--- src/rtl/axi_lite_ram_ctrl_if.sv ---
// AXI4-Lite bus bundle between the interconnect (master) and the RAM controller (slave).
interface axi_lite_ram_ctrl_if #(
  parameter int unsigned AXI_ADDR_WIDTH   = 8,
  parameter int unsigned DATA_WIDTH_BYTES = 4
) ();
  localparam int unsigned DataWidthBits = DATA_WIDTH_BYTES * 8;

  logic                        awvalid;
  logic                        awready;
  logic [AXI_ADDR_WIDTH-1:0]   awaddr;
  logic                        wvalid;
  logic                        wready;
  logic [DataWidthBits-1:0]    wdata;
  logic [DATA_WIDTH_BYTES-1:0] wstrb;
  logic                        bvalid;
  logic                        bready;
  logic [1:0]                  bresp;
  logic                        arvalid;
  logic                        arready;
  logic [AXI_ADDR_WIDTH-1:0]   araddr;
  logic                        rvalid;
  logic                        rready;
  logic [DataWidthBits-1:0]    rdata;
  logic [1:0]                  rresp;

  modport master (
    output awvalid, awaddr, wvalid, wdata, wstrb, bready, arvalid, araddr, rready,
    input  awready, wready, bvalid, bresp, arready, rvalid, rdata, rresp
  );

  modport slave (
    input  awvalid, awaddr, wvalid, wdata, wstrb, bready, arvalid, araddr, rready,
    output awready, wready, bvalid, bresp, arready, rvalid, rdata, rresp
  );
endinterface

--- src/rtl/axi_lite_ram_ctrl.sv ---
// AXI4-Lite slave in front of a single-cycle RAM. Writes are done as read-modify-write so that
// WSTRB is honoured even though the RAM zeroes unstrobed bytes. The write merge and the AXI read
// share the RAM read port through an alternating-priority arbiter.
module axi_lite_ram_ctrl #(
  parameter  int unsigned NUM_SLOTS        = 6,
  parameter  int unsigned DATA_WIDTH_BYTES = 4,
  parameter  int unsigned AXI_ADDR_WIDTH   = 8,
  localparam int unsigned ADDR_WIDTH_BITS  = $clog2(NUM_SLOTS),
  localparam int unsigned DATA_WIDTH_BITS  = DATA_WIDTH_BYTES * 8
) (
  input  logic                        clk,
  input  logic                        rst,
  axi_lite_ram_ctrl_if.slave          axi,
  output logic                        ram_r_en,
  output logic [ADDR_WIDTH_BITS-1:0]  ram_r_addr,
  input  logic [DATA_WIDTH_BITS-1:0]  ram_r_data,
  output logic                        ram_w_en,
  output logic [ADDR_WIDTH_BITS-1:0]  ram_w_addr,
  output logic [DATA_WIDTH_BITS-1:0]  ram_w_data,
  output logic [DATA_WIDTH_BYTES-1:0] ram_w_strb
);

  localparam int unsigned OffsetBits = $clog2(DATA_WIDTH_BYTES);
  localparam logic [1:0]  RespOkay   = 2'b00;
  localparam logic [1:0]  RespSlvErr = 2'b10;
  // last_winner encoding; reset to WinRead so the write side wins the first contention.
  localparam logic        WinWrite   = 1'b0;
  localparam logic        WinRead    = 1'b1;

  typedef enum logic [1:0] {WrIdle, WrMerge, WrResp} wr_state_e;
  typedef enum logic [1:0] {RdIdle, RdFetch, RdResp} rd_state_e;

  function automatic logic in_range(input logic [AXI_ADDR_WIDTH-1:0] addr);
    return (addr >> OffsetBits) < AXI_ADDR_WIDTH'(NUM_SLOTS);
  endfunction

  function automatic logic [ADDR_WIDTH_BITS-1:0] slot_of(input logic [AXI_ADDR_WIDTH-1:0] addr);
    return ADDR_WIDTH_BITS'(addr >> OffsetBits);
  endfunction

  wr_state_e                   wr_state_q, wr_state_d;
  logic                        aw_held_q, aw_held_d;
  logic                        w_held_q, w_held_d;
  logic [AXI_ADDR_WIDTH-1:0]   awaddr_q, awaddr_d;
  logic [DATA_WIDTH_BITS-1:0]  wdata_q, wdata_d;
  logic [DATA_WIDTH_BYTES-1:0] wstrb_q, wstrb_d;
  logic [1:0]                  bresp_q, bresp_d;

  rd_state_e                   rd_state_q, rd_state_d;
  logic [AXI_ADDR_WIDTH-1:0]   araddr_q, araddr_d;
  logic [DATA_WIDTH_BITS-1:0]  rdata_q, rdata_d;
  logic [1:0]                  rresp_q, rresp_d;

  logic                        last_winner_q, last_winner_d;
  logic                        wr_req, rd_req;
  logic                        grant_wr, grant_rd;

  // ---------------------------------------------------------------------------------------------
  // Write path
  // ---------------------------------------------------------------------------------------------

  // Write FSM state register.
  always_ff @(posedge clk or posedge rst) begin
    if (rst) begin
      wr_state_q <= WrIdle;
    end else begin
      wr_state_q <= wr_state_d;
    end
  end

  // Write FSM next state and holding-register updates; AW and W are captured independently.
  always_comb begin
    wr_state_d = wr_state_q;
    aw_held_d  = aw_held_q;
    w_held_d   = w_held_q;
    awaddr_d   = awaddr_q;
    wdata_d    = wdata_q;
    wstrb_d    = wstrb_q;
    bresp_d    = bresp_q;
    unique case (wr_state_q)
      WrIdle: begin
        if (axi.awvalid && !aw_held_q) begin
          aw_held_d = 1'b1;
          awaddr_d  = axi.awaddr;
        end
        if (axi.wvalid && !w_held_q) begin
          w_held_d = 1'b1;
          wdata_d  = axi.wdata;
          wstrb_d  = axi.wstrb;
        end
        // Decide on the incoming values so a same-cycle AW+W merges in the very next cycle.
        if (aw_held_d && w_held_d) begin
          if (in_range(awaddr_d)) begin
            wr_state_d = WrMerge;
            bresp_d    = RespOkay;
          end else begin
            wr_state_d = WrResp;
            bresp_d    = RespSlvErr;
          end
        end
      end
      WrMerge: begin
        if (grant_wr) begin
          wr_state_d = WrResp;
        end
      end
      WrResp: begin
        if (axi.bready) begin
          wr_state_d = WrIdle;
          aw_held_d  = 1'b0;
          w_held_d   = 1'b0;
        end
      end
      default: wr_state_d = WrIdle;
    endcase
  end

  // Write FSM outputs: channel readies, response valid and arbiter request.
  always_comb begin
    axi.awready = 1'b0;
    axi.wready  = 1'b0;
    axi.bvalid  = 1'b0;
    wr_req      = 1'b0;
    unique case (wr_state_q)
      WrIdle: begin
        axi.awready = ~aw_held_q;
        axi.wready  = ~w_held_q;
      end
      WrMerge: wr_req     = 1'b1;
      WrResp:  axi.bvalid = 1'b1;
      default: ;
    endcase
  end

  assign axi.bresp = bresp_q;

  // Write holding registers.
  always_ff @(posedge clk or posedge rst) begin
    if (rst) begin
      aw_held_q <= 1'b0;
      w_held_q  <= 1'b0;
      awaddr_q  <= '0;
      wdata_q   <= '0;
      wstrb_q   <= '0;
      bresp_q   <= RespOkay;
    end else begin
      aw_held_q <= aw_held_d;
      w_held_q  <= w_held_d;
      awaddr_q  <= awaddr_d;
      wdata_q   <= wdata_d;
      wstrb_q   <= wstrb_d;
      bresp_q   <= bresp_d;
    end
  end

  // ---------------------------------------------------------------------------------------------
  // Read path
  // ---------------------------------------------------------------------------------------------

  // Read FSM state register.
  always_ff @(posedge clk or posedge rst) begin
    if (rst) begin
      rd_state_q <= RdIdle;
    end else begin
      rd_state_q <= rd_state_d;
    end
  end

  // Read FSM next state; out-of-range reads skip the RAM and answer SLVERR with zero data.
  always_comb begin
    rd_state_d = rd_state_q;
    araddr_d   = araddr_q;
    rdata_d    = rdata_q;
    rresp_d    = rresp_q;
    unique case (rd_state_q)
      RdIdle: begin
        if (axi.arvalid) begin
          araddr_d = axi.araddr;
          if (in_range(axi.araddr)) begin
            rd_state_d = RdFetch;
          end else begin
            rd_state_d = RdResp;
            rdata_d    = '0;
            rresp_d    = RespSlvErr;
          end
        end
      end
      RdFetch: begin
        if (grant_rd) begin
          rd_state_d = RdResp;
          rdata_d    = ram_r_data;
          rresp_d    = RespOkay;
        end
      end
      RdResp: begin
        if (axi.rready) begin
          rd_state_d = RdIdle;
        end
      end
      default: rd_state_d = RdIdle;
    endcase
  end

  // Read FSM outputs: address ready, response valid and arbiter request.
  always_comb begin
    axi.arready = 1'b0;
    axi.rvalid  = 1'b0;
    rd_req      = 1'b0;
    unique case (rd_state_q)
      RdIdle:  axi.arready = 1'b1;
      RdFetch: rd_req      = 1'b1;
      RdResp:  axi.rvalid  = 1'b1;
      default: ;
    endcase
  end

  assign axi.rdata = rdata_q;
  assign axi.rresp = rresp_q;

  // Read capture registers.
  always_ff @(posedge clk or posedge rst) begin
    if (rst) begin
      araddr_q <= '0;
      rdata_q  <= '0;
      rresp_q  <= RespOkay;
    end else begin
      araddr_q <= araddr_d;
      rdata_q  <= rdata_d;
      rresp_q  <= rresp_d;
    end
  end

  // ---------------------------------------------------------------------------------------------
  // RAM read-port arbiter and RAM port drive
  // ---------------------------------------------------------------------------------------------

  // Lone requests win immediately; on contention the previous loser wins.
  always_comb begin
    grant_wr      = 1'b0;
    grant_rd      = 1'b0;
    last_winner_d = last_winner_q;
    if (wr_req && rd_req) begin
      if (last_winner_q == WinRead) begin
        grant_wr      = 1'b1;
        last_winner_d = WinWrite;
      end else begin
        grant_rd      = 1'b1;
        last_winner_d = WinRead;
      end
    end else begin
      grant_wr = wr_req;
      grant_rd = rd_req;
    end
  end

  // Arbiter history, updated only on contention.
  always_ff @(posedge clk or posedge rst) begin
    if (rst) begin
      last_winner_q <= WinRead;
    end else begin
      last_winner_q <= last_winner_d;
    end
  end

  // RAM port: a write grant reads and rewrites the full word with strobed bytes replaced.
  always_comb begin
    ram_r_en   = 1'b0;
    ram_r_addr = '0;
    ram_w_en   = 1'b0;
    ram_w_addr = '0;
    ram_w_data = '0;
    ram_w_strb = '0;
    if (grant_wr) begin
      ram_r_en   = 1'b1;
      ram_r_addr = slot_of(awaddr_q);
      ram_w_en   = 1'b1;
      ram_w_addr = slot_of(awaddr_q);
      ram_w_strb = '1;
      for (int i = 0; i < int'(DATA_WIDTH_BYTES); i++) begin
        ram_w_data[i*8 +: 8] = wstrb_q[i] ? wdata_q[i*8 +: 8] : ram_r_data[i*8 +: 8];
      end
    end else if (grant_rd) begin
      ram_r_en   = 1'b1;
      ram_r_addr = slot_of(araddr_q);
    end
  end

endmodule

--- src/flat_wrapper.sv ---
// flat-port wrapper written by rule: the top's interface ports become plain ports
module axi_lite_ram_ctrl_flat 
#(
  parameter  int unsigned NUM_SLOTS        = 6,
  parameter  int unsigned DATA_WIDTH_BYTES = 4,
  parameter  int unsigned AXI_ADDR_WIDTH   = 8,
  localparam int unsigned ADDR_WIDTH_BITS  = $clog2(NUM_SLOTS),
  localparam int unsigned DATA_WIDTH_BITS  = DATA_WIDTH_BYTES * 8
)
  (clk, rst, ram_r_en, ram_r_addr, ram_r_data, ram_w_en, ram_w_addr, ram_w_data, ram_w_strb, axi_awvalid, axi_awaddr, axi_wvalid, axi_wdata, axi_wstrb, axi_bready, axi_arvalid, axi_araddr, axi_rready, axi_awready, axi_wready, axi_bvalid, axi_bresp, axi_arready, axi_rvalid, axi_rdata, axi_rresp);
  axi_lite_ram_ctrl_if #(.AXI_ADDR_WIDTH(AXI_ADDR_WIDTH), .DATA_WIDTH_BYTES(DATA_WIDTH_BYTES)) axi_i ();
  input  logic clk;
  input  logic rst;
  output logic ram_r_en;
  output logic [ADDR_WIDTH_BITS-1:0] ram_r_addr;
  input  logic [DATA_WIDTH_BITS-1:0] ram_r_data;
  output logic ram_w_en;
  output logic [ADDR_WIDTH_BITS-1:0] ram_w_addr;
  output logic [DATA_WIDTH_BITS-1:0] ram_w_data;
  output logic [DATA_WIDTH_BYTES-1:0] ram_w_strb;
  input wire logic [$bits(axi_i.awvalid)-1:0] axi_awvalid;
  input wire logic [$bits(axi_i.awaddr)-1:0] axi_awaddr;
  input wire logic [$bits(axi_i.wvalid)-1:0] axi_wvalid;
  input wire logic [$bits(axi_i.wdata)-1:0] axi_wdata;
  input wire logic [$bits(axi_i.wstrb)-1:0] axi_wstrb;
  input wire logic [$bits(axi_i.bready)-1:0] axi_bready;
  input wire logic [$bits(axi_i.arvalid)-1:0] axi_arvalid;
  input wire logic [$bits(axi_i.araddr)-1:0] axi_araddr;
  input wire logic [$bits(axi_i.rready)-1:0] axi_rready;
  output wire logic [$bits(axi_i.awready)-1:0] axi_awready;
  output wire logic [$bits(axi_i.wready)-1:0] axi_wready;
  output wire logic [$bits(axi_i.bvalid)-1:0] axi_bvalid;
  output wire logic [$bits(axi_i.bresp)-1:0] axi_bresp;
  output wire logic [$bits(axi_i.arready)-1:0] axi_arready;
  output wire logic [$bits(axi_i.rvalid)-1:0] axi_rvalid;
  output wire logic [$bits(axi_i.rdata)-1:0] axi_rdata;
  output wire logic [$bits(axi_i.rresp)-1:0] axi_rresp;
  assign axi_i.awvalid = axi_awvalid;
  assign axi_i.awaddr = axi_awaddr;
  assign axi_i.wvalid = axi_wvalid;
  assign axi_i.wdata = axi_wdata;
  assign axi_i.wstrb = axi_wstrb;
  assign axi_i.bready = axi_bready;
  assign axi_i.arvalid = axi_arvalid;
  assign axi_i.araddr = axi_araddr;
  assign axi_i.rready = axi_rready;
  assign axi_awready = axi_i.awready;
  assign axi_wready = axi_i.wready;
  assign axi_bvalid = axi_i.bvalid;
  assign axi_bresp = axi_i.bresp;
  assign axi_arready = axi_i.arready;
  assign axi_rvalid = axi_i.rvalid;
  assign axi_rdata = axi_i.rdata;
  assign axi_rresp = axi_i.rresp;
  axi_lite_ram_ctrl #(.NUM_SLOTS(NUM_SLOTS), .DATA_WIDTH_BYTES(DATA_WIDTH_BYTES), .AXI_ADDR_WIDTH(AXI_ADDR_WIDTH)) u_core (.clk(clk), .rst(rst), .axi(axi_i), .ram_r_en(ram_r_en), .ram_r_addr(ram_r_addr), .ram_r_data(ram_r_data), .ram_w_en(ram_w_en), .ram_w_addr(ram_w_addr), .ram_w_data(ram_w_data), .ram_w_strb(ram_w_strb));
endmodule
--- config.mk ---
export PLATFORM = asap7
export DESIGN_NAME = axi_lite_ram_ctrl_flat
export DESIGN_NICKNAME = d
export VERILOG_FILES = /design/src/rtl/axi_lite_ram_ctrl_if.sv /design/src/rtl/axi_lite_ram_ctrl.sv /design/src/flat_wrapper.sv
export SDC_FILE = /design/constraint.sdc
export NUM_CORES = 1
export LEC_CHECK = 0
export CORE_MARGIN = 2
export CORE_UTILIZATION = 30
export CORNER = BC
export CTS_CLUSTER_DIAMETER = 40
export DETAILED_ROUTE_END_ITERATION = 12
export DONT_BUFFER_PORTS = 1
export PLACE_DENSITY_LB_ADDON = 0.08
export RECOVER_POWER = 50
export SLEW_MARGIN = 5
export SYNTH_ARGS = -nofsm -noshare
export SYNTH_HDL_FRONTEND = slang
export SYNTH_SLANG_ARGS = --single-unit
export TNS_END_PERCENT = 10
--- constraint.sdc ---
# times in ps, capacitances in fF
create_clock -name clk -period 700 [get_ports clk]
set_input_delay 70 -clock clk [delete_from_list [all_inputs] [get_ports clk]]
set_output_delay 70 -clock clk [all_outputs]
set_load 10 [all_outputs]
==> impl_results.rst, run 1 <==
.. list-table::
   :header-rows: 1

   * - Metric
     - Value
   * - Distinct cells, synth
     - 33
   * - Post-synthesis instance area
     - 66.38 µm²
   * - Number of max-cap violations
     - 0
   * - Crit path max fanout
     - 38
   * - End of the worst register-to-register path
     - u_core.wdata_q[11]
   * - Synth async-reset ratio
     - 1.000
   * - Number of antenna cells inserted
     - 0
   * - Biggest area consumer among synthesized cells
     - DFFASRHQNx1_ASAP7_75t_R
   * - Yosys reg bits
     - 86
   * - Mean cell area of the mapped netlist
     - 0.1475 µm²
   * - Instance area after placement
     - 69.72 µm²
   * - Drt drc
     - 0
   * - Remaining number of nets flagged by the antenna check after routing
     - 0
   * - Floorplan die area
     - 356.3 µm²
   * - Weighted congestion reported at the end of routability-driven placement
     - 0.5648
   * - Routed WL per cell
     - between 3 and 4 µm
   * - Post-CTS Hold Buffers
     - 0
   * - Period utilisation layout
     - 0.6631
   * - Relative slew slack
     - 0.09238
   * - Path depth of the worst reg2reg path
     - 4
   * - Overall die height
     - approximately 19 µm
   * - Req. time, crit path
     - approximately 630 ps
   * - Maximum clock frequency
     - ~2200 MHz
   * - Average vias per placed instance
     - 7.455
   * - Horizontal extent of the die
     - between 15 and 20 µm
   * - Worst Setup Path Type
     - reg2out
   * - Nature of the critical path startpoint
     - flip-flop
   * - Destination of the critical timing path
     - ram_w_data[29]
   * - Number of optimization iterations in the first detailed-route pass
     - 2
   * - Post-layout nets
     - between 500 and 600
   * - Top-level port count
     - 176
   * - Register-to-register path setup slack
     - 356 ps
   * - Clk Tree Root Cell
     - BUFx4_ASAP7_75t_R
   * - Yosys Warn Count
     - 1
   * - Post-synthesis cell count
     - 450
   * - Non-Filler Cell Area, Final
     - approximately 71 µm²
   * - Critical path depth in cells
     - 5
   * - Total grt overflow
     - 0
   * - Number of clock buffers inserted by TritonCTS
     - 9
   * - Number of DRC violations after detailed-routing iteration 0
     - 136
   * - Max IR drop VDD
     - 1.901 mV
   * - Power per unit of standard cell area
     - roughly 10000 nW/µm²
   * - Critical R2R Launch
     - u_core.wr_state_q[0]
   * - Starting density of the core
     - 0.3077
   * - CP Capture Type
     - output pin
   * - Count of clock tree sinks
     - 86
   * - Max incr delay on CP
     - 90 ps
   * - Area share of the leading cell type in the synthesized netlist
     - 0.4911
   * - Reg clk slew, reported paths
     - 21 ps
   * - Cell breakdown of the critical path
     - INVx1, NAND2x1, AO21x1, INVx3, OA211x2
   * - Total via count in the routed design
     - 4622
   * - Placement row count
     - 54
   * - Dominant delay contributor by cell family on the critical path
     - compound AO/OA/AOI/OAI gates
   * - Final count of pins violating max slew
     - 0
   * - Hold Worst Slack
     - 19.84 ps
   * - Most used standard cells in the synthesized netlist
     - DFFASRHQNx1_ASAP7_75t_R, NAND2x1_ASAP7_75t_R, INVx1_ASAP7_75t_R
   * - Count leader, synth
     - DFFASRHQNx1_ASAP7_75t_R
   * - Number of setup violations in the final report
     - 0
   * - CP arrival
     - 394 ps
   * - Final worst clock skew
     - 3.176 ps
   * - Sum of negative setup slack
     - 0 ps
   * - Top FF cell, synth
     - DFFASRHQNx1_ASAP7_75t_R
   * - CP max stage cell
     - OA211x2_ASAP7_75t_R
   * - Clock tree from TritonCTS
     - built
   * - Final critical-path required period
     - ~460 ps
   * - Crit. Startpoint
     - u_core.wr_state_q[0]
   * - Core Footprint
     - roughly 220 µm²
   * - Global-route usage over all layers
     - 0.06293
   * - Drt total wl
     - 1911 µm
   * - Post-CTS repair timing setup buffer count
     - 0
   * - Proportion of layout cells with a drive suffix above 1
     - 0.2695
   * - Fraction of the core area covered by cells at the end of the flow
     - 0.3304
   * - Fraction of the yosys area taken by sequential cells
     - 0.4911
   * - Total leakage power
     - about 33 nW
   * - Global-route wire length before repair
     - around 2800 µm
   * - Buf/Inv on CP
     - 2
   * - Later-pin clock latency in the skew report
     - 49 ps
   * - Final hold vios
     - 0
   * - Status
     - complete, no violations
   * - Maximum number of buffers from clock root to sink
     - 2
   * - DPL Wire Length
     - 1388 µm
   * - Transition time of the tightest slew-check pin
     - 290.4 ps
   * - Area grow syn2layout
     - 7.357%
   * - IO Port Bufs
     - 0
   * - Leading post-synthesis cells by cell area
     - DFFASRHQNx1_ASAP7_75t_R, NAND2x1_ASAP7_75t_R, OA21x2_ASAP7_75t_R
   * - Pin count of the biggest net entering global routing
     - 69
   * - Via count of the first global-routing pass
     - 4087
   * - Count of instances resized after the clock tree is built
     - 0
   * - Setup repair after global routing missed its margin
     - false
   * - H-tree levels
     - 3
   * - Worst min-delay path category
     - in2reg
## stage by stage
stage	setup WS [ps]	std cells	total power, mW
2_1_floorplan	404.5	536	0.5923
3_3_place_gp	320.7	604	0.6022
3_5_place_dp	317.1	604	0.6040
4_1_cts	260.2	620	0.7145
5_1_grt	223.7	620	0.7359
6_report	235.8	620	0.7107
## report_power, final
part	leakage, nW	internal [mW]	switching, mW
clock network	1.17	0.0433	0.0687
registers	9.75	0.230	0.0492
logic	22.5	0.120	0.199
total	33.4	0.394	0.317
## registers in the layout, indices dropped and copies added (netlist names), 2 cells and up
register and count:
u_core.araddr_q 3, u_core.axi.rdata 32, u_core.wdata_q 32, u_core.wr_state_q 2, u_core.awaddr_q 6, u_core.rd_state_q 2
u_core.wstrb_q 4
## per-layer routing
metal | up-vias | wire, µm | share of wire | global-route usage
M4 | 117 | 287 | 0.15 | 0.04774
M1 | 1576 | - | - | -
M2 | 2573 | 676 | 0.35 | 0.1282
M5 | 0 | 194 | 0.10 | 0.03974
M6 | 0 | 0 | 0 | 0
M7 | - | 0 | 0 | 0
M3 | 356 | 752 | 0.39 | 0.1006
## final cells by class
cell class / count / area, µm²
timing repair buffer: 2 / 0.1604
tap: 108 / 3.149
inverter: 51 / 2.304
sequential: 86 / 32.60
multi-input combinational: 269 / 27.63
clock buffer: 11 / 1.166
clock inverter: 5 / 0.4082
fill: 1081 / 144.5
tie: 88 / 3.849
## how the worst min path moves through the flow
stage	start	endpoint	slack, ps	depth (start not counted)
after global routing	axi_awaddr[4]	u_core.awaddr_q[4]	16	1
after CTS	axi_awaddr[4]	u_core.awaddr_q[4]	17	1
after global placement	u_core.axi.bresp[1]	u_core.axi.bresp[1]	49	2
after detailed placement	u_core.wdata_q[25]	u_core.wdata_q[25]	49	2
after floorplan	u_core.axi.bresp[1]	u_core.axi.bresp[1]	47	2
final	axi_awaddr[4]	u_core.awaddr_q[4]	20	1
## logic make-up after synthesis
family	count (synthesis)	share of synthesized area
AOI/OAI and AO/OA	139	0.2236
xor gates and xnor gates	1	0.002416
buffers and inverters	93	0.09137
DFF	86	0.4911
other	2	0.001318
and+or+nand+nor	129	0.1902
## cells in the final DEF, fill, tap and decap left out
cell type	Yosys	layout
AND2x2_ASAP7_75t_R	4	4
AND2x4_ASAP7_75t_R	1	1
AND3x1_ASAP7_75t_R	4	4
AND4x1_ASAP7_75t_R	2	2
AND5x1_ASAP7_75t_R	32	32
AO21x1_ASAP7_75t_R	17	17
AO21x2_ASAP7_75t_R	30	30
AO22x1_ASAP7_75t_R	3	3
AO32x1_ASAP7_75t_R	1	1
AOI21x1_ASAP7_75t_R	4	4
AOI221x1_ASAP7_75t_R	1	1
BUFx2_ASAP7_75t_R	22	2
BUFx3_ASAP7_75t_R	11	1
BUFx4_ASAP7_75t_R	0	9
BUFx8_ASAP7_75t_R	0	1
DFFASRHQNx1_ASAP7_75t_R	86	86
INVx1_ASAP7_75t_R	48	48
INVx2_ASAP7_75t_R	1	1
INVx3_ASAP7_75t_R	2	5
INVx4_ASAP7_75t_R	0	1
INVx5_ASAP7_75t_R	0	1
NAND2x1_ASAP7_75t_R	71	71
NAND2x2_ASAP7_75t_R	1	1
NAND3x2_ASAP7_75t_R	1	1
NOR2x1_ASAP7_75t_R	10	10
OA211x2_ASAP7_75t_R	33	33
OA21x2_ASAP7_75t_R	45	45
OAI21x1_ASAP7_75t_R	2	2
OAI22x1_ASAP7_75t_R	3	3
OR3x1_ASAP7_75t_R	1	1
OR4x2_ASAP7_75t_R	1	1
OR5x1_ASAP7_75t_R	1	1
TIEHIx1_ASAP7_75t_R	1	86
TIELOx1_ASAP7_75t_R	1	2
XNOR2x2_ASAP7_75t_R	1	1
Power figures use the tool's default switching activity.
==> inputs of run 2 (changes only) <==
- ABC_AREA: not set -> 1
- clock period: 700 -> 420 ps (I/O delays scaled with it)
==> run 2 against run 1 <==
Effect of this change:
- utilization is 1.7 points higher
- combinational power grew to 3.0 times the previous value
- power is 140% higher
- global-route usage is 0.40 points lower
- cell count is 31% higher
- final area is 26% higher
- sequential share of layout area is 9.4 points lower
- first-iteration DRC count is 62% lower
==> impl_results.rst, run 2 <==
.. list-table::
   :header-rows: 1

   * - Metric
     - Value
   * - Remaining number of nets flagged by the antenna check after routing
     - 0 (unchanged)
   * - Worst min-delay path category
     - in2reg (unchanged)
   * - Relative slew slack
     - 0.2948 (was 0.09238)
   * - Worst Setup Path Type
     - reg2out (unchanged)
   * - Hold Worst Slack
     - 4.501 ps (was 19.84 ps)
   * - Length of routed M4 wiring
     - 209 µm (was 287 µm)
   * - Number of clock buffers inserted by TritonCTS
     - 9 (unchanged)
   * - Count of instances resized after the clock tree is built
     - 0 (unchanged)
   * - Post-CTS repair timing setup buffer count
     - 0 (unchanged)
   * - Drt total wl
     - 2033 µm (was 1911 µm)
   * - Fraction of the yosys area taken by sequential cells
     - 0.4101 (was 0.4911)
   * - Starting density of the core
     - 0.3080 (was 0.3077)
   * - Most used standard cells in the synthesized netlist
     - DFFASRHQNx1_ASAP7_75t_R, NAND2x2_ASAP7_75t_R, INVx1_ASAP7_75t_R (was DFFASRHQNx1_ASAP7_75t_R, NAND2x1_ASAP7_75t_R, INVx1_ASAP7_75t_R)
   * - Post-synthesis instance area
     - 79.49 µm² (was 66.38 µm²)
   * - Req. time, crit path
     - 378 ps (was 630 ps)
   * - Final hold vios
     - 0 (unchanged)
   * - DPL Wire Length
     - 1567 µm (was 1388 µm)
   * - Share of power burned in the clock network
     - 0.113 (was 0.158)
   * - Number of optimization iterations in the first detailed-route pass
     - 4 (was 2)
   * - Count leader, synth
     - DFFASRHQNx1_ASAP7_75t_R (unchanged)
   * - Maximum number of buffers from clock root to sink
     - 2 (unchanged)
   * - Leading post-synthesis cells by cell area
     - DFFASRHQNx1_ASAP7_75t_R, NAND2x2_ASAP7_75t_R, NAND3x1_ASAP7_75t_R (was DFFASRHQNx1_ASAP7_75t_R, NAND2x1_ASAP7_75t_R, OA21x2_ASAP7_75t_R)
   * - Pin count of the biggest net entering global routing
     - 64 (was 69)
   * - Cell breakdown of the critical path
     - NOR2x1, INVx1, OA21x2, BUFx3 (was INVx1, NAND2x1, AO21x1, INVx3, OA211x2)
   * - Number of antenna cells inserted
     - 0 (unchanged)
   * - Switching share of power
     - 0.4964 (was 0.4461)
   * - IO Port Bufs
     - 0 (unchanged)
   * - Global-route wire length before repair
     - 2958 µm (was 2750 µm)
   * - Register-to-register path setup slack
     - 138 ps (was 356 ps)
   * - Number of cells on the worst hold path
     - 2 (was 1)
   * - Total M3 wirelength after detailed routing
     - 803 µm (was 752 µm)
   * - Period utilisation layout
     - 0.7548
   * - Total leakage power
     - 45.62 nW (was 33.38 nW)
   * - Post-synthesis cell count
     - 568 (was 450)
   * - Distinct cells, synth
     - 28 (was 33)
   * - Critical R2R Launch
     - u_core.wr_state_q[1] (was u_core.wr_state_q[0])
   * - Path depth of the worst reg2reg path
     - 5 (was 4)
   * - CP Capture Type
     - output pin (unchanged)
   * - Global-route usage over all layers
     - 0.05889 (was 0.06293)
   * - P_int
     - 0.8731 mW (was 0.3936 mW)
   * - Mean cell area of the mapped netlist
     - 0.1399 µm² (was 0.1475 µm²)
   * - Commonest cells after routing, fill and taps aside
     - DFFASRHQNx1_ASAP7_75t_R, TIEHIx1_ASAP7_75t_R, NAND2x2_ASAP7_75t_R, INVx1_ASAP7_75t_R (was DFFASRHQNx1_ASAP7_75t_R, TIEHIx1_ASAP7_75t_R, NAND2x1_ASAP7_75t_R, INVx1_ASAP7_75t_R, OA21x2_ASAP7_75t_R)
   * - Sum of negative setup slack
     - 0 ps (unchanged)
   * - Routed WL per cell
     - 2.510 µm (was 3.082 µm)
   * - Proportion of layout cells with a drive suffix above 1
     - 0.3338 (was 0.2695)
   * - Via count of the first global-routing pass
     - 4699 (was 4087)
   * - Nature of the critical path startpoint
     - flip-flop (unchanged)
   * - Total via count in the routed design
     - 5080 (was 4622)
   * - Maximum clock frequency
     - between 3000 and 4000 MHz
   * - CP max stage cell
     - BUFx3_ASAP7_75t_R (was OA211x2_ASAP7_75t_R)
   * - Weighted congestion reported at the end of routability-driven placement
     - 0.5640 (was 0.5648)
   * - Startpoint of the lowest-slack hold path
     - axi_wdata[15] (was axi_awaddr[4])
   * - Clk Tree Root Cell
     - BUFx4_ASAP7_75t_R (unchanged)
   * - Synth async-reset ratio
     - 1.000 (unchanged)
   * - Crit path max fanout
     - 36 (was 38)
   * - NetSw
     - 0.8606 mW (was 0.3170 mW)
   * - Placement row count
     - 59 (was 54)
   * - Max IR drop VDD
     - 5.250 mV (was 1.901 mV)
   * - Crit. Startpoint
     - u_core.rd_state_q[0] (was u_core.wr_state_q[0])
   * - Number of setup violations in the final report
     - 0 (unchanged)
   * - Biggest area consumer among synthesized cells
     - DFFASRHQNx1_ASAP7_75t_R (unchanged)
   * - Top FF cell, synth
     - DFFASRHQNx1_ASAP7_75t_R (unchanged)
   * - Sum of routed wire segments on M2
     - 799 µm (was 676 µm)
   * - Yosys Warn Count
     - 1 (unchanged)
   * - Number of DRC violations after detailed-routing iteration 0
     - 52 (was 136)
   * - Later-pin clock latency in the skew report
     - 49 ps (about the same)
   * - Complex-gate fraction of the synthesized area
     - 0.1220 (was 0.2236)
   * - Total grt overflow
     - 0 (unchanged)
   * - Post-CTS Hold Buffers
     - 49 (was 0)
   * - Final critical-path required period
     - approximately 320 ps
   * - Area grow syn2layout
     - 12.75% (was 7.357%)
   * - Reg clk slew, reported paths
     - 22 ps (was 21 ps)
   * - Average vias per placed instance
     - 6.272 (was 7.455)
   * - Sequential fraction of design power
     - 0.337 (was 0.393)
   * - Clock tree from TritonCTS
     - built (unchanged)
   * - Final count of pins violating max slew
     - 0 (unchanged)
   * - Overall die height
     - 20.28 µm (was 18.88 µm)
   * - Power per unit of standard cell area
     - 19350 nW/µm² (was 9972 nW/µm²)
   * - Top-level port count
     - 176 (unchanged)
   * - Status
     - complete, no violations (unchanged)
   * - Adder-cell area share of the yosys netlist
     - 0 (unchanged)
   * - Area share of the leading cell type in the synthesized netlist
     - 0.4101 (was 0.4911)
   * - Number of max-cap violations
     - 0 (unchanged)
   * - Core Footprint
     - 258.1 µm² (was 215.7 µm²)
   * - Horizontal extent of the die
     - 20.28 µm (was 18.88 µm)
   * - Floorplan die area
     - 411.2 µm² (was 356.3 µm²)
   * - Combinational family with the most area after synthesis
     - simple AND/OR/NAND/NOR gates (was compound AO/OA/AOI/OAI gates)
   * - Count of clock tree sinks
     - 86 (unchanged)
   * - H-tree levels
     - 3 (unchanged)
   * - Yosys reg bits
     - 86 (unchanged)
   * - Transition time of the tightest slew-check pin
     - 225.7 ps (was 290.4 ps)
   * - Fraction of the core area covered by cells at the end of the flow
     - 0.3473 (was 0.3304)
   * - Post-layout nets
     - 778 (was 598)
   * - Comb power frac
     - 0.550 (was 0.449)
   * - Simple-gate area share of the yosys netlist
     - 0.3782 (was 0.1902)
   * - Total power of the final layout
     - 1.734 mW (was 0.7107 mW)
   * - Max incr delay on CP
     - 66 ps (was 90 ps)
   * - End of the worst register-to-register path
     - u_core.wdata_q[13] (was u_core.wdata_q[11])
   * - Final worst clock skew
     - 2.975 ps (was 3.176 ps)
   * - Drt drc
     - 0 (unchanged)
   * - CP arrival
     - 275 ps (was 394 ps)
   * - Total instance count after detailed placement
     - 741 (was 604)
   * - Hold Path Sink
     - u_core.wdata_q[15] (was u_core.awaddr_q[4])
   * - Xor/xnor cell area share of the yosys netlist
     - 0.002018 (was 0.002416)
   * - Number of non-filler instances in the completed layout
     - 810 (was 620)
   * - Setup repair after global routing missed its margin
     - false (unchanged)
run 2: routing by layer:
metal,vias to the layer above,global-route usage,share of wire
M4,140,0.03288,0.10
M1,1923,-,-
M5,2,0.03832,0.11
M2,2742,0.1275,0.39
M7,-,0,0
M3,273,0.09610,0.39
M6,0,0,0
run 2: critical path, delay by kind of cell, from the launching register on:
kind	cells	cell delay, ps
AO/OA/AOI/OAI	1	55
flip-flops	1	57
buffers and inverters	2	80
AND/OR/NAND/NOR	1	22
run 2: final cells by class:
class | count | area, µm²
clock buffer | 12 | 1.341
fill | 1257 | 168.4
tap | 118 | 3.441
sequential | 86 | 32.60
inverter | 61 | 2.741
timing repair buffer | 68 | 5.438
clock inverter | 4 | 0.3499
multi-input combinational | 373 | 39.86
tie | 88 | 3.849
run 2: logic make-up (layout without fill, tap and decap cells):
| family | count (synthesis) | in the layout |
|---|---|---|
| XOR/XNOR | 1 | 1 |
| other | 2 | 88 |
| AO/OA/AOI/OAI | 98 | 98 |
| AND/OR/NAND/NOR | 274 | 274 |
| flip-flops | 86 | 86 |
| buffers and inverters | 107 | 145 |
run 2: power groups by stage:
stage                     logic, mW  registers, mW  clock network, mW
after floorplan               0.978          0.542                  0
after global placement        0.948          0.594                  0
after detailed placement      0.953          0.595                  0
after CTS                     0.966          0.586              0.203
after global routing          0.999          0.595              0.210
final                         0.953          0.585              0.196
run 2: metrics by stage:
stage / worst slack [ps] / cell area (µm²)
floorplan: 152.5 / 83.25
global placement: 149.8 / 84.23
detailed placement: 146.6 / 84.23
CTS: 95.03 / 89.49
global route: 88.61 / 89.62
finish: 103.0 / 89.62
run 2: worst max path at each step:
stage / to / slack [ps] / depth (start not counted)
3_3_place_gp: u_core.axi.rdata[24] / 150 / 7
4_1_cts: ram_w_strb[0] / 95 / 4
5_1_grt: ram_w_strb[2] / 89 / 4
6_report: ram_w_strb[0] / 103 / 4
2_1_floorplan: u_core.last_winner_q / 152 / 1
3_5_place_dp: u_core.axi.rdata[24] / 147 / 7
==> inputs of run 3 (changes only) <==
- clock period: 420 -> 287 ps (I/O delays scaled with it)
==> run 3 against run 2 <==
Effect of this change:
- hold slack worse by 1.4 ps
- clock-buffer cell count increased by 1
- via count grew 7.7%
- power up 58%
- critical endpoint is now ram_w_data[23]
==> impl_results.rst, run 3 (same netlist as run 2, synthesis figures left out) <==
.. list-table::
   :header-rows: 1

   * - Metric
     - Value
   * - Final worst clock skew
     - 3.871 ps (was 2.975 ps)
   * - Crit path max fanout
     - 14 (was 36)
   * - Routed WL per cell
     - 2.389 µm (was 2.510 µm)
   * - Number of optimization iterations in the first detailed-route pass
     - 4 (unchanged)
   * - Req. time, crit path
     - 258 ps (was 378 ps)
   * - Status
     - complete, no violations (unchanged)
   * - Leading cell type in the layout, fill and taps excluded
     - BUFx2_ASAP7_75t_R
   * - Final hold vios
     - 0 (unchanged)
   * - Total via count in the routed design
     - 5473 (was 5080)
   * - Number of antenna cells inserted
     - 0 (unchanged)
   * - Commonest cells after routing, fill and taps aside
     - BUFx2_ASAP7_75t_R, DFFASRHQNx1_ASAP7_75t_R, TIEHIx1_ASAP7_75t_R, NAND2x2_ASAP7_75t_R, INVx1_ASAP7_75t_R (was DFFASRHQNx1_ASAP7_75t_R, TIEHIx1_ASAP7_75t_R, NAND2x2_ASAP7_75t_R, INVx1_ASAP7_75t_R)
   * - Final count of pins violating max slew
     - 0 (unchanged)
   * - Max incr delay on CP
     - 56 ps (was 66 ps)
   * - Later-pin clock latency in the skew report
     - 49 ps (about the same)
   * - IO Port Bufs
     - 0 (unchanged)
   * - Reg clk slew, reported paths
     - 20 ps (was 22 ps)
   * - Starting density of the core
     - 0.3080 (unchanged)
   * - Floorplan die area
     - 411.2 µm² (unchanged)
   * - Total leakage power
     - 51.65 nW (was 45.62 nW)
   * - Post-CTS repair timing setup buffer count
     - 0 (unchanged)
   * - Drt drc
     - 0 (unchanged)
   * - Hold Worst Slack
     - 3.139 ps (was 4.501 ps)
   * - Horizontal extent of the die
     - 20.28 µm (unchanged)
   * - Fraction of the core area covered by cells at the end of the flow
     - 0.3770 (was 0.3473)
   * - Clk Tree Root Cell
     - BUFx4_ASAP7_75t_R (unchanged)
   * - CP arrival
     - 238 ps (was 275 ps)
   * - Number of max-cap violations
     - 0 (unchanged)
   * - Number of setup violations in the final report
     - 0 (unchanged)
   * - Worst Setup Path Type
     - reg2out (unchanged)
   * - Via count of the first global-routing pass
     - 5211 (was 4699)
   * - Placement row count
     - 59 (unchanged)
   * - Total power of the final layout
     - 2.744 mW (was 1.734 mW)
   * - Cell breakdown of the critical path
     - NOR2x1, INVx1, OA21x2, BUFx6f, AND2x2 (was NOR2x1, INVx1, OA21x2, BUFx3)
   * - Global-route wire length before repair
     - 3170 µm (was 2958 µm)
   * - Area grow syn2layout
     - 22.40% (was 12.75%)
   * - Maximum number of buffers from clock root to sink
     - 2 (unchanged)
   * - Clock tree from TritonCTS
     - built (unchanged)
   * - Average vias per placed instance
     - 6.061 (was 6.272)
   * - Maximum clock frequency
     - 3754 MHz
   * - Number of DRC violations after detailed-routing iteration 0
     - 104 (was 52)
   * - Final critical-path required period
     - 266.4 ps
   * - Remaining number of nets flagged by the antenna check after routing
     - 0 (unchanged)
   * - Total instance count after detailed placement
     - 749 (was 741)
   * - Proportion of layout cells with a drive suffix above 1
     - 0.4127 (was 0.3338)
   * - Total grt overflow
     - 0 (unchanged)
   * - H-tree levels
     - 3 (unchanged)
   * - Core Footprint
     - 258.1 µm² (unchanged)
   * - Max IR drop VDD
     - 8.021 mV (was 5.250 mV)
   * - Transition time of the tightest slew-check pin
     - 225.7 ps (about the same)
   * - Pin count of the biggest net entering global routing
     - 38 (was 64)
   * - Worst min-delay path category
     - in2reg (unchanged)
   * - Overall die height
     - 20.28 µm (unchanged)
   * - Relative slew slack
     - 0.2947 (was 0.2948)
   * - DPL Wire Length
     - 1623 µm (was 1567 µm)
   * - Number of clock buffers inserted by TritonCTS
     - 9 (unchanged)
   * - Power per unit of standard cell area
     - 28210 nW/µm² (was 19350 nW/µm²)
   * - Post-layout nets
     - 872 (was 778)
   * - Number of non-filler instances in the completed layout
     - 903 (was 810)
   * - CP Capture Type
     - output pin (unchanged)
   * - Weighted congestion reported at the end of routability-driven placement
     - 0.5619 (was 0.5640)
   * - Sum of negative setup slack
     - 0 ps (unchanged)
   * - Global-route usage over all layers
     - 0.06272 (was 0.05889)
   * - Nature of the critical path startpoint
     - flip-flop (unchanged)
   * - Drt total wl
     - 2157 µm (was 2033 µm)
   * - Setup repair after global routing missed its margin
     - false (unchanged)
   * - Period utilisation layout
     - 0.9283
   * - CP max stage cell
     - DFFASRHQNx1_ASAP7_75t_R (was BUFx3_ASAP7_75t_R)
   * - Top-level port count
     - 176 (unchanged)
   * - Count of clock tree sinks
     - 86 (unchanged)
-- run 3: cell count changes in the layout (fill, tap and decap cells not counted) --
| cell | delta |
|---|---|
| BUFx12_ASAP7_75t_R | +2 |
| INVx4_ASAP7_75t_R | -1 |
| BUFx2_ASAP7_75t_R | +86 |
| INVx5_ASAP7_75t_R | -1 |
| BUFx6f_ASAP7_75t_R | +4 |
| OA21x2_ASAP7_75t_R | +1 |
| BUFx8_ASAP7_75t_R | -1 |
| BUFx24_ASAP7_75t_R | +1 |
| BUFx3_ASAP7_75t_R | +2 |
-- run 3: final timing paths --
| path | cells past startpoint | slack [ps] | end | start |
|---|---|---|---|---|
| min in group asynchronous | 3 | 41 | u_core.axi.rdata[14] | rst |
| hold / removal | 3 | 3 | u_core.araddr_q[3] | axi_araddr[3] |
| max in group asynchronous | 4 | 131 | u_core.wdata_q[19] | rst |
| hold reg to reg | 1 | 40 | u_core.axi.rresp[1] | u_core.axi.rresp[1] |
| setup reg to reg | 8 | 41 | u_core.axi.rdata[28] | u_core.wr_state_q[1] |
| setup / recovery | 5 | 21 | ram_w_data[23] | u_core.rd_state_q[0] |
-- run 3: timing repair --
item / in CTS / in global routing
endpoints found under the hold margin: 112 / 4
setup endpoints to repair: 0 / 20
resized for setup: 0 / 0
hold buffers: 134 / 4
-- run 3: final cells by class --
class,instances,area [µm²]
Clock buffer,13,1.633
Tie cell,88,3.849
Sequential cell,86,32.60
Clock inverter,2,0.1604
Fill cell,1367,160.8
Tap cell,118,3.441
Inverter,61,2.741
Multi-Input combinational cell,374,39.96
Timing Repair Buffer,161,12.90
-- run 3: layer usage --
layer | global-route usage | vias up | routed length (µm)
M7 | 0 | - | 0
M6 | 0 | 0 | 0
M5 | 0.03434 | 0 | 192
M4 | 0.03534 | 129 | 221
M3 | 0.1111 | 278 | 921
M2 | 0.1307 | 2954 | 821
M1 | - | 2112 | -
-- run 3: where the power goes --
group / leakage, nW / internal (mW) / total [mW] / switching (mW)
combinational: 40.4 / 0.631 / 1.58 / 0.950
clock: 1.45 / 0.146 / 0.305 / 0.159
sequential: 9.81 / 0.668 / 0.857 / 0.189
total: 51.7 / 1.45 / 2.74 / 1.30
-- run 3: metrics by stage --
stage / worst slack (ps) / area [µm²]
final: 20.59 / 97.29
after global routing: 8.635 / 97.29
after CTS: 2.098 / 97.07
after detailed placement: 47.66 / 85.51
after global placement: 48.91 / 85.51
after floorplan: 32.79 / 83.25
-- run 3: worst max-delay path, delay by kind of cell, from the launching register on --
| family | cells | cell delay (ps) |
|---|---|---|
| AO/OA/AOI/OAI | 1 | 35 |
| AND/OR/NAND/NOR | 2 | 52 |
| buffers and inverters | 2 | 40 |
| flip-flops | 1 | 56 |
